`config.mk`:
```
export PLATFORM = ihp-sg13g2
export DESIGN_NAME = idma_obi_write_issuer
export DESIGN_NICKNAME = d
export VERILOG_FILES = /design/src/rtl/idma_obi_write_issuer.sv
export SDC_FILE = /design/constraint.sdc
export NUM_CORES = 1
export LEC_CHECK = 0
export BUFFER_PORTS_ARGS = -buffer_cell sg13g2_buf_2
export CORE_ASPECT_RATIO = 1.4
export CORE_MARGIN = 20
export CORE_UTILIZATION = 48
export CTS_CLUSTER_DIAMETER = 200
export DETAILED_ROUTE_END_ITERATION = 10
export HOLD_SLACK_MARGIN = 0.06
export PLACE_DENSITY = 0.91
export SLEW_MARGIN = 20
export SYNTH_ARGS = -nofsm -noshare
export SYNTH_HDL_FRONTEND = slang
export SYNTH_SLANG_ARGS = --single-unit
```
`constraint.sdc`:
```
create_clock -name clk_i -period 1.3 [get_ports clk_i]
set_input_delay 0.13 -clock clk_i [delete_from_list [all_inputs] [get_ports clk_i]]
set_output_delay 0.13 -clock clk_i [all_outputs]
set_load 0.005 [all_outputs]
```
`src/rtl/idma_obi_write_issuer.sv`:
```
// rtl/idma_obi_write_issuer.sv - OBI write-request issuer for legalized iDMA write bursts
// Optional feature macro: IDMA_OBI_WRITE_ERR_EN (sticky error reported with done_valid_o).
module idma_obi_write_issuer #(
    parameter int unsigned DataWidth      = 32,
    parameter int unsigned AddrWidth      = 32,
    parameter int unsigned MaxOutstanding = 2,
    localparam int unsigned StrbWidth     = DataWidth / 8,
    localparam int unsigned OffsetWidth   = $clog2(StrbWidth)
) (
    input  logic                   clk_i,
    input  logic                   rst_ni,
    input  logic                   w_valid_i,
    output logic                   w_ready_o,
    input  logic [AddrWidth-1:0]   w_addr_i,
    input  logic [OffsetWidth-1:0] w_offset_i,
    input  logic [OffsetWidth-1:0] w_tailer_i,
    input  logic                   w_last_i,
    input  logic [DataWidth-1:0]   buf_data_i,
    input  logic                   buf_valid_i,
    output logic                   buf_ready_o,
    output logic                   obi_req_o,
    input  logic                   obi_gnt_i,
    output logic [AddrWidth-1:0]   obi_addr_o,
    output logic                   obi_we_o,
    output logic [StrbWidth-1:0]   obi_be_o,
    output logic [DataWidth-1:0]   obi_wdata_o,
    input  logic                   obi_rvalid_i,
    input  logic                   obi_err_i,
    output logic                   done_valid_o,
    output logic                   done_err_o,
    output logic                   busy_o
);

    localparam int unsigned CntWidth = $clog2(MaxOutstanding + 1);
    localparam int unsigned PtrWidth = (MaxOutstanding > 1) ? $clog2(MaxOutstanding) : 1;
    localparam logic [CntWidth-1:0] MaxCnt  = CntWidth'(MaxOutstanding);
    localparam logic [PtrWidth-1:0] LastPtr = PtrWidth'(MaxOutstanding - 1);

    typedef enum logic [1:0] {
        IDLE      = 2'd0,
        WAIT_DATA = 2'd1,
        REQ       = 2'd2
    } state_e;

    state_e                  state_q, state_d;
    logic [AddrWidth-1:0]    addr_q, addr_d;
    logic [StrbWidth-1:0]    be_q, be_d;
    logic                    last_q, last_d;
    logic [DataWidth-1:0]    data_q, data_d;
    logic [CntWidth-1:0]     cnt_q, cnt_d;
    logic [MaxOutstanding-1:0] fifo_q, fifo_d;
    logic [PtrWidth-1:0]     wr_ptr_q, wr_ptr_d;
    logic [PtrWidth-1:0]     rd_ptr_q, rd_ptr_d;
    logic                    done_valid_q, done_valid_d;
    logic [StrbWidth-1:0]    be_calc;
    logic                    push, pop;

    // Byte enables from the first valid byte and the exclusive end byte (0 = up to the word end).
    always_comb begin
        be_calc = '0;
        for (int unsigned i = 0; i < StrbWidth; i++) begin
            be_calc[i] = (OffsetWidth'(i) >= w_offset_i) &&
                         ((w_tailer_i == '0) || (OffsetWidth'(i) < w_tailer_i));
        end
    end

    // Request FSM: accept a write request, collect its data, then hold the OBI request until granted.
    always_comb begin
        state_d     = state_q;
        addr_d      = addr_q;
        be_d        = be_q;
        last_d      = last_q;
        data_d      = data_q;
        w_ready_o   = 1'b0;
        buf_ready_o = 1'b0;
        obi_req_o   = 1'b0;
        case (state_q)
            IDLE: begin
                // Reset gating keeps the handshakes quiet while rst_ni is held low.
                if (rst_ni && (cnt_q < MaxCnt)) begin
                    w_ready_o   = 1'b1;
                    buf_ready_o = w_valid_i;
                    if (w_valid_i) begin
                        addr_d  = w_addr_i;
                        be_d    = be_calc;
                        last_d  = w_last_i;
                        state_d = WAIT_DATA;
                        if (buf_valid_i) begin
                            data_d  = buf_data_i;
                            state_d = REQ;
                        end
                    end
                end
            end
            WAIT_DATA: begin
                buf_ready_o = 1'b1;
                if (buf_valid_i) begin
                    data_d  = buf_data_i;
                    state_d = REQ;
                end
            end
            REQ: begin
                obi_req_o = 1'b1;
                if (obi_gnt_i) begin
                    state_d = IDLE;
                end
            end
            default: state_d = IDLE;
        endcase
    end

    assign push = obi_req_o && obi_gnt_i;
    // A response with nothing outstanding has no matching request and is dropped.
    assign pop  = obi_rvalid_i && (cnt_q != '0);

    // Outstanding counter and in-order FIFO of last flags for granted writes.
    always_comb begin
        cnt_d    = cnt_q;
        fifo_d   = fifo_q;
        wr_ptr_d = wr_ptr_q;
        rd_ptr_d = rd_ptr_q;
        case ({push, pop})
            2'b10:   if (cnt_q != MaxCnt) cnt_d = cnt_q + 1'b1;
            2'b01:   cnt_d = cnt_q - 1'b1;
            default: cnt_d = cnt_q;
        endcase
        if (push) begin
            fifo_d[wr_ptr_q] = last_q;
            wr_ptr_d         = (wr_ptr_q == LastPtr) ? '0 : wr_ptr_q + 1'b1;
        end
        if (pop) begin
            rd_ptr_d = (rd_ptr_q == LastPtr) ? '0 : rd_ptr_q + 1'b1;
        end
        done_valid_d = pop && fifo_q[rd_ptr_q];
    end

    // State, request latches and response bookkeeping registers.
    always_ff @(posedge clk_i or negedge rst_ni) begin
        if (!rst_ni) begin
            state_q      <= IDLE;
            addr_q       <= '0;
            be_q         <= '0;
            last_q       <= 1'b0;
            data_q       <= '0;
            cnt_q        <= '0;
            fifo_q       <= '0;
            wr_ptr_q     <= '0;
            rd_ptr_q     <= '0;
            done_valid_q <= 1'b0;
        end else begin
            state_q      <= state_d;
            addr_q       <= addr_d;
            be_q         <= be_d;
            last_q       <= last_d;
            data_q       <= data_d;
            cnt_q        <= cnt_d;
            fifo_q       <= fifo_d;
            wr_ptr_q     <= wr_ptr_d;
            rd_ptr_q     <= rd_ptr_d;
            done_valid_q <= done_valid_d;
        end
    end

`ifdef IDMA_OBI_WRITE_ERR_EN
    logic err_q, err_d;
    logic done_err_q, done_err_d;
    logic err_acc;

    // Accumulate response errors over a transfer; report and clear them with its done pulse.
    always_comb begin
        err_d      = err_q;
        done_err_d = 1'b0;
        err_acc    = err_q | obi_err_i;
        if (pop) begin
            if (done_valid_d) begin
                done_err_d = err_acc;
                err_d      = 1'b0;
            end else begin
                err_d = err_acc;
            end
        end
    end

    // Sticky error and registered done error.
    always_ff @(posedge clk_i or negedge rst_ni) begin
        if (!rst_ni) begin
            err_q      <= 1'b0;
            done_err_q <= 1'b0;
        end else begin
            err_q      <= err_d;
            done_err_q <= done_err_d;
        end
    end

    assign done_err_o = done_err_q;
`else
    logic unused_err;
    assign unused_err = obi_err_i;
    assign done_err_o = 1'b0;
`endif

    assign obi_addr_o   = addr_q;
    assign obi_be_o     = be_q;
    assign obi_wdata_o  = data_q;
    assign obi_we_o     = 1'b1;
    assign done_valid_o = done_valid_q;
    assign busy_o       = (state_q != IDLE) || (cnt_q != '0);

    // A response while nothing is outstanding indicates a broken OBI slave.
    assert property (@(posedge clk_i) disable iff (!rst_ni) obi_rvalid_i |-> (cnt_q != '0));

endmodule

```
==> impl_metrics.tcl, run 1 <==
set metrics [dict create \
    cts-buffers-inserted 17 \
    synth_warnings 1 \
    viasPerCell 5.84 \
    hold_path_class "input port to flip-flop" \
    p_leak_nw 265 \
    post-route-period-util_pct 89.0 \
    grt_usage_pct 9.77 \
    crit_path_start "cnt_q[1]$_DFFE_PN0P_" \
    power.total_mw 7.44 \
    clkLatencyLatePin_ns 0.33 \
    hold_start "w_tailer_i[1]" \
    synth_largest_area_cell "dfrbpq_1" \
    cts_sinks 78 \
    endpoint_kind "flip-flop" \
    num_tap_cells 0 \
    cts_resized 0 \
    maxCapViolations 0 \
    fmax_ghz 0.864 \
    fillers 422 \
    avgSynthCellArea_sq_um 28.1 \
    grt_pass1_wl_mm 22.5 \
    drv_fanout 1 \
    antenna_cells 0 \
    fin_nets 532 \
    grt_overflow 0 \
    status "finished with violations" \
    ant_nets 0 \
    rows 33 \
    gp_congestion 0.537 \
    dp_hpwl_mm 10.5 \
    critical_path_required_ns 1.51 \
    cts-root-buf "buf_4" \
    netlist_area_sq_um 5670 \
    core_sq_um 11400 \
    die_y_microns 169 \
    hold_viol 0 \
    start_kind "flip-flop" \
    fin_area_sq_um 8680 \
    dp_cells 363 \
    ys_top_cells_by_area "dfrbpq_1 67%, mux2_1 23%, buf_8 1.2%, a21oi_1 0.80%, buf_4 0.77%" \
    die-area_sq_um 22200 \
    antenna_found_initial 0 \
    synthCells 202 \
    yosysUniqueCellTypes 27 \
    slew_violations 0 \
    violations "max-fanout violations" \
    synth_common_cells "78 x dfrbpq_1, 71 x mux2_1, 5 x a21oi_1" \
    ios 151 \
    synth_top_cell_area_share_pct 67.4 \
    post_drt_wl_per_cell_microns 34.6 \
    via_count 2664 \
    synth-seq-cells 78 \
    drive_above_1_share_pct 38.4 \
    ys.flop_type "dfrbpq_1" \
    initial_utilization_pct 49.6 \
    grt_pass1_vias 2603 \
    firstDrtPassIters 4 \
    drcViolationCount 0 \
    ir_drop_v 0.0117 \
    yosysMostFrequentCell "dfrbpq_1" \
    slew-limit-headroom_pct 87.9 \
    syn2layout_area_growth_pct 53.1 \
    clock_skew_ns 0.00556 \
    cts.clk_slew.worst_paths_ns 0.03 \
    drt_iter0_drc 164 \
    power_density_nw_per_um2 857 \
    path_max_fanout 8 \
    rsz0062_at_grt "false" \
    final-setup-viol-count 0 \
    grt_max_degree 17 \
    clk_path_buf_depth 2 \
    synth_fp_nets 278 \
    r2r-start "cnt_q[1]$_DFFE_PN0P_" \
    crit_arrival_ns 1.37 \
    critical_path_class "flip-flop to flip-flop" \
    htreeDepth 4 \
    routed_wl_mm 15.8 \
    seq_area_frac_synth_pct 67.4 \
    final.setup.tns_ns 0 \
    die_x_microns 132 \
    multi_input_area_sq_um 1670 \
    place_area_sq_um 7070 \
    port_buffers 147 \
    min_period_ns 1.16 \
    stdcell_count 456 \
    regArea_sq_um 3820 \
    tritoncts "done" \
    worst_pin_slew_ns 0.303 \
]
[sequential cells by signal (all words and copies together), names as in the netlist]
name / count
rd_ptr_q: 1
obi_wdata_o: 32
obi_be_o: 4
done_valid_o: 1
obi_addr_o: 32
last_q: 1
fifo_q: 2
state_q: 2
cnt_q: 2
wr_ptr_q: 1
[worst paths after layout]
check | endpoint | slack [ns] | cells past startpoint
setup / recovery | obi_wdata_o[19]$_DFFE_PN0P_ | 0.14 | 4
hold / removal | obi_be_o[1]$_DFFE_PN0P_ | 0.10 | 4
setup reg to reg | obi_wdata_o[19]$_DFFE_PN0P_ | 0.14 | 4
hold reg to reg | wr_ptr_q$_DFFE_PN0P_ | 0.29 | 1
max in group asynchronous | obi_addr_o[12]$_DFFE_PN0P_ | 0.57 | 4
min in group asynchronous | obi_addr_o[27]$_DFFE_PN0P_ | 0.16 | 2
[worst max-delay path, cell delays in order, from the launching register on]
cell and delay (ns):
dfrbpq_1 0.22, nand3b_1 0.18, a21oi_2 0.24, buf_2 0.21
mux2_1 0.20
[metal layers]
metal	up-vias	GRT usage, %	routed length [microns]
Metal3	86	10.2	4790
Metal5	-	0	14
Metal1	1285	-	-
Metal2	1291	31.3	10300
Metal4	2	0.552	722
[final cells by class]
type	count	share of cell area, %
Multi-Input combinational cell	108	19.2
Clock inverter	2	0.125
Sequential cell	78	44.0
Inverter	4	0.251
Tie cell	2	0.167
Timing Repair Buffer	245	31.7
Clock buffer	17	4.51
[power breakdown]
| group | total [mW] | switching [mW] | internal, mW |
|---|---|---|---|
| combinational | 1.44 | 0.529 | 0.912 |
| clock | 1.54 | 0.609 | 0.931 |
| sequential | 4.46 | 0.287 | 4.17 |
[kinds of logic (layout without fill, tap and decap cells)]
kind of cell / after synthesis / count (layout) / synth area share [%]
AND/OR/NAND/NOR: 26 / 26 / 4.48
AO/OA/AOI/OAI: 8 / 8 / 1.44
buffers and inverters: 14 / 268 / 2.94
multiplexers: 71 / 71 / 22.7
flip-flops: 78 / 78 / 67.4
XOR/XNOR: 3 / 3 / 0.768
other: 2 / 2 / 0.256
[through the flow]
stage | worst slack, ns | utilization, % | hold slack (ns)
floorplan | 0.356 | - | 0.227
global placement | 0.210 | 61.8 | 0.282
detailed placement | 0.164 | 61.8 | 0.285
CTS | 0.147 | 75.9 | 0.0893
global route | 0.0675 | 75.9 | 0.0807
finish | 0.143 | 75.9 | 0.101
[placed cells by master, fill, tap and decap left out]
cell type,Yosys,routed
buf_2,1,152
dlygate4sd3_1,0,74
nand2b_1,4,4
and2_1,1,1
mux2_1,71,71
xnor2_1,2,2
tielo,1,1
nand2_1,4,4
buf_8,3,16
nand3_1,4,4
nand3b_1,3,3
nand4_1,1,1
a21oi_1,5,5
nor2_1,3,3
a21o_1,1,1
tiehi,1,1
xor2_1,1,1
nor3_2,1,1
dfrbpq_1,78,78
inv_1,4,6
buf_1,3,15
o21ai_1,1,1
and4_1,1,1
buf_4,3,5
or4_1,1,1
nor2b_1,1,1
a21oi_2,1,1
or2_1,2,2
[timing repair]
item	in CTS	in global routing
hold endpoints to repair	74	0
hold buffers	74	0
setup buffers	0	0
(Power assumes the default switching activity.)
==> run 2, diff against run 1 <==
--- a/config.mk
+++ b/config.mk
@@ -8,11 +8,11 @@
 export BUFFER_PORTS_ARGS = -buffer_cell sg13g2_buf_2
 export CORE_ASPECT_RATIO = 1.4
 export CORE_MARGIN = 20
-export CORE_UTILIZATION = 48
+export CORE_UTILIZATION = 45
 export CTS_CLUSTER_DIAMETER = 200
 export DETAILED_ROUTE_END_ITERATION = 10
 export HOLD_SLACK_MARGIN = 0.06
-export PLACE_DENSITY = 0.91
+export PLACE_DENSITY = 0.86
 export SLEW_MARGIN = 20
 export SYNTH_ARGS = -nofsm -noshare
 export SYNTH_HDL_FRONTEND = slang
==> impl_metrics.tcl, run 2 (same netlist as run 1, synthesis figures left out) <==
set metrics [dict create \
    status "finished with violations" \
    violations "max-fanout violations" \
    cts-buffers-inserted 17 \
    clock_skew_ns 0.00281 \
    die_x_microns 135 \
    final.setup.tns_ns 0 \
    viasPerCell 5.40 \
    worst_pin_slew_ns 0.295 \
    clk_path_buf_depth 2 \
    top_layer "Metal4" \
    reg2reg_slack_ns 0.17 \
    num_tap_cells 0 \
    path_max_fanout 8 \
    initial_utilization_pct 46.7 \
    cts-root-buf "buf_4" \
    start_kind "flip-flop" \
    drcViolationCount 0 \
    endpoint_kind "flip-flop" \
    metal3_length_mm 4.94 \
    rows 34 \
    rsz0062_at_grt "false" \
    drv_fanout 1 \
    route.metal4.wl_microns 664 \
    fin_nets 532 \
    grt_max_degree 17 \
    firstDrtPassIters 4 \
    fillers 488 \
    fmax_ghz 0.887 \
    post-route-period-util_pct 86.7 \
    routed_wl_mm 14.5 \
    grt_usage_pct 8.59 \
    min_period_ns 1.13 \
    antenna_found_initial 0 \
    crit_arrival_ns 1.33 \
    final_util_pct 71.4 \
    drt_iter0_drc 136 \
    cts_resized 0 \
    clkLatencyLatePin_ns 0.32 \
    hold_ws_ns 0.0991 \
    maxCapViolations 0 \
    fin_area_sq_um 8680 \
    antenna_cells 0 \
    cts_sinks 78 \
    mostFrequentLayoutCell "buf_2" \
    ant_nets 0 \
    core_sq_um 12200 \
    post-place-ws_ns 0.183 \
    slew-limit-headroom_pct 88.3 \
    place_area_sq_um 7080 \
    worst_slack_ns 0.172 \
    tritoncts "done" \
    critical_path_required_ns 1.50 \
    critical_path_class "flip-flop to flip-flop" \
    htreeDepth 4 \
    grt_overflow 0 \
    via_count 2464 \
    hold_path_class "input port to flip-flop" \
    die-area_sq_um 23300 \
    dp_cells 364 \
    cts.clk_slew.worst_paths_ns 0.03 \
    final_cell_mix "151 x buf_2, 78 x dfrbpq_1, 73 x dlygate4sd3_1, 71 x mux2_1" \
    port_buffers 147 \
    dp_hpwl_mm 10.3 \
    gp_congestion 0.528 \
    grt_pass1_vias 2588 \
    hold_viol 0 \
    grt_pass1_wl_mm 21.1 \
    slew_violations 0 \
    power.total_mw 7.38 \
    final-setup-viol-count 0 \
    ir_drop_v 0.00808 \
    ios 151 \
    syn2layout_area_growth_pct 53.1 \
    drive_above_1_share_pct 38.4 \
    stdcell_count 456 \
    power_density_nw_per_um2 850 \
    post_drt_wl_per_cell_microns 31.7 \
    die_y_microns 173 \
    wl_metal2_mm 8.86 \
    p_leak_nw 307 \
]
-- run 2: worst max-delay path, stage by stage, from the launching register on --
cell and delay [ns]:
dfrbpq_1 0.23, nor3_2 0.16, nand3_1 0.18, buf_1 0.24
mux2_1 0.20
-- run 2: layer usage --
metal / up-vias / global-route usage (%)
Metal1: 1280 / -
Metal2: 1115 / 25.3
Metal3: 69 / 10.1
Metal4: 0 / 0.666
Metal5: - / 0
-- run 2: timing repair --
item | in CTS | in global routing
hold buffers | 73 | 0
setup buffers | 0 | 0
hold endpoints to repair | 74 | 0
-- run 2: where the power goes --
group,switching (mW),internal [mW]
Sequential,0.269,4.17
Combinational,0.506,0.911
Clock,0.586,0.929
Total,1.36,6.01
-- run 2: final timing paths --
kind | start | end | cells past startpoint
min | w_tailer_i[1] | obi_be_o[1]$_DFFE_PN0P_ | 4
min reg2reg | rd_ptr_q$_DFFE_PN0P_ | rd_ptr_q$_DFFE_PN0P_ | 1
max | state_q[1]$_DFFE_PN0P_ | obi_addr_o[8]$_DFFE_PN0P_ | 4
min in group asynchronous | rst_ni | obi_wdata_o[5]$_DFFE_PN0P_ | 2
max reg2reg | state_q[1]$_DFFE_PN0P_ | obi_addr_o[8]$_DFFE_PN0P_ | 4
max in group asynchronous | rst_ni | obi_be_o[0]$_DFFE_PN0P_ | 4
-- run 2: final cells by class --
type                            instances  area, sq um  share of cell area (%)
Multi-Input combinational cell        108         1670                    19.2
Sequential cell                        78         3820                    44.0
Inverter                                4         21.8                   0.251
Timing Repair Buffer                  245         2750                    31.7
Tie cell                                2         14.5                   0.167
Clock inverter                          2         10.9                   0.125
Clock buffer                           17          392                    4.52
==> run 3, diff against run 2 <==
--- a/config.mk
+++ b/config.mk
@@ -6,13 +6,15 @@
 export NUM_CORES = 1
 export LEC_CHECK = 0
 export BUFFER_PORTS_ARGS = -buffer_cell sg13g2_buf_2
+export CELL_PAD_IN_SITES_DETAIL_PLACEMENT = 0
+export CELL_PAD_IN_SITES_GLOBAL_PLACEMENT = 2
 export CORE_ASPECT_RATIO = 1.4
 export CORE_MARGIN = 20
-export CORE_UTILIZATION = 45
+export CORE_UTILIZATION = 33
 export CTS_CLUSTER_DIAMETER = 200
 export DETAILED_ROUTE_END_ITERATION = 10
 export HOLD_SLACK_MARGIN = 0.06
-export PLACE_DENSITY = 0.86
+export PLACE_DENSITY = 0.9
 export SLEW_MARGIN = 20
 export SYNTH_ARGS = -nofsm -noshare
 export SYNTH_HDL_FRONTEND = slang
==> constraint.sdc (replaced) <==
create_clock -name clk_i -period 1.3 [get_ports clk_i]
set_input_delay 0.13 -clock clk_i [delete_from_list [all_inputs] [get_ports clk_i]]
set_output_delay 0.13 -clock clk_i [all_outputs]
set_load 0.1 [all_outputs]
==> impl_metrics.tcl, run 3 (same netlist as run 1, synthesis figures left out) <==
set metrics [dict create \
    antenna_cells 0 \
    final-setup-viol-count 0 \
    hold_ws_ns 0.0795 \
    fillers 849 \
    grt_pass1_wl_mm 19.8 \
    cts_sinks 78 \
    violations "max-fanout violations" \
    final.setup.tns_ns 0 \
    initial_utilization_pct 34.0 \
    drv_fanout 1 \
    endpoint_kind "output port" \
    dp_hpwl_mm 10.0 \
    rsz0062_at_grt "false" \
    gp_congestion 0.525 \
    viasPerCell 5.04 \
    fin_nets 528 \
    min_period_ns 1.17 \
    critical_path_required_ns 1.17 \
    slew_violations 0 \
    routed_wl_mm 13.3 \
    worst_pin_slew_ns 0.294 \
    die_x_microns 151 \
    core_sq_um 16700 \
    via_count 2277 \
    antenna_found_initial 0 \
    grt_pass1_vias 2668 \
    critical_path_class "flip-flop to output port" \
    mostFrequentLayoutCell "buf_2" \
    path_max_fanout 5 \
    clkLatencyLatePin_ns 0.30 \
    clock_skew_ns 0.0127 \
    final_util_pct 54.0 \
    grt_usage_pct 6.36 \
    port_buffers 147 \
    cts_setup_buffers 0 \
    ant_nets 0 \
    hold_path_class "input port to flip-flop" \
    final_cell_mix "154 x buf_2, 78 x dfrbpq_1, 71 x mux2_1, 70 x dlygate4sd3_1, 17 x buf_16" \
    die-area_sq_um 29400 \
    p_leak_nw 575 \
    tritoncts "done" \
    drcViolationCount 0 \
    htreeDepth 4 \
    status "finished with violations" \
    grt_max_degree 17 \
    post_drt_wl_per_cell_microns 29.5 \
    drive_above_1_share_pct 39.2 \
    maxCapViolations 0 \
    cts.clk_slew.worst_paths_ns 0.03 \
    ir_drop_v 0.0168 \
    num_tap_cells 0 \
    start_kind "flip-flop" \
    firstDrtPassIters 4 \
    ios 151 \
    drt_iter0_drc 100 \
    fmax_ghz 0.854 \
    reg2reg_slack_ns 0.18 \
    die_y_microns 195 \
    cts-root-buf "buf_8" \
    clk_path_buf_depth 2 \
    crit_arrival_ns 1.04 \
    post-route-period-util_pct 90.1 \
    cts-buffers-inserted 17 \
    rows 40 \
    grt_overflow 0 \
    hold_viol 0 \
    power_density_nw_per_um2 1190 \
    slew-limit-headroom_pct 88.3 \
    syn2layout_area_growth_pct 59.0 \
]
[run 3: final cells by class]
| cell class | count | area [sq um] | share of cell area, % |
|---|---|---|---|
| Sequential cell | 78 | 3820 | 42.4 |
| Timing Repair Buffer | 241 | 2730 | 30.2 |
| Multi-Input combinational cell | 108 | 1670 | 18.5 |
| Clock buffer | 17 | 749 | 8.31 |
| Inverter | 4 | 21.8 | 0.242 |
| Tie cell | 2 | 14.5 | 0.161 |
| Clock inverter | 2 | 10.9 | 0.121 |
[run 3: path summary, 6_finish.rpt]
path,from,end,cells after the start
max in group asynchronous,rst_ni,obi_wdata_o[10]$_DFFE_PN0P_,4
min,w_offset_i[1],obi_be_o[1]$_DFFE_PN0P_,3
min in group asynchronous,rst_ni,wr_ptr_q$_DFFE_PN0P_,1
max reg2reg,state_q[1]$_DFFE_PN0P_,state_q[0]$_DFFE_PN0P_,4
min reg2reg,rd_ptr_q$_DFFE_PN0P_,rd_ptr_q$_DFFE_PN0P_,1
max,cnt_q[1]$_DFFE_PN0P_,buf_ready_o,3
[run 3: repair_timing]
item,4_1_cts,5_1_grt
hold endpoints to repair,68,1
gates resized for setup,0,0
hold buffers,69,1
[run 3: critical path, stage by stage, from the launching register on]
cell and delay (ns):
dfrbpq_1 0.21, nand3b_1 0.17, a21oi_1 0.22, buf_16 0.15
[run 3: routing by layer]
layer / up-vias / routed length (microns) / global-route usage (%)
Metal5: - / 0 / 0
Metal4: 0 / 4 / 0
Metal3: 2 / 5590 / 9.65
Metal2: 1008 / 7740 / 16.4
Metal1: 1267 / - / -
[run 3: through the flow]
step | worst slack, ns | cells | power, mW | instance area [sq um]
2_1_floorplan | 0.182 | 202 | 7.20 | 5670
3_3_place_gp | 0.209 | 363 | 7.97 | 7110
3_5_place_dp | 0.170 | 363 | 8.00 | 7110
4_1_cts | 0.101 | 451 | 10.8 | 9000
5_1_grt | 0.0817 | 452 | 11.0 | 9010
6_report | 0.129 | 452 | 10.7 | 9010
[run 3: power breakdown]
part	internal (mW)	switching [mW]
Clock	1.84	0.758
Combinational	0.947	2.74
Sequential	4.18	0.243
Total	6.97	3.74
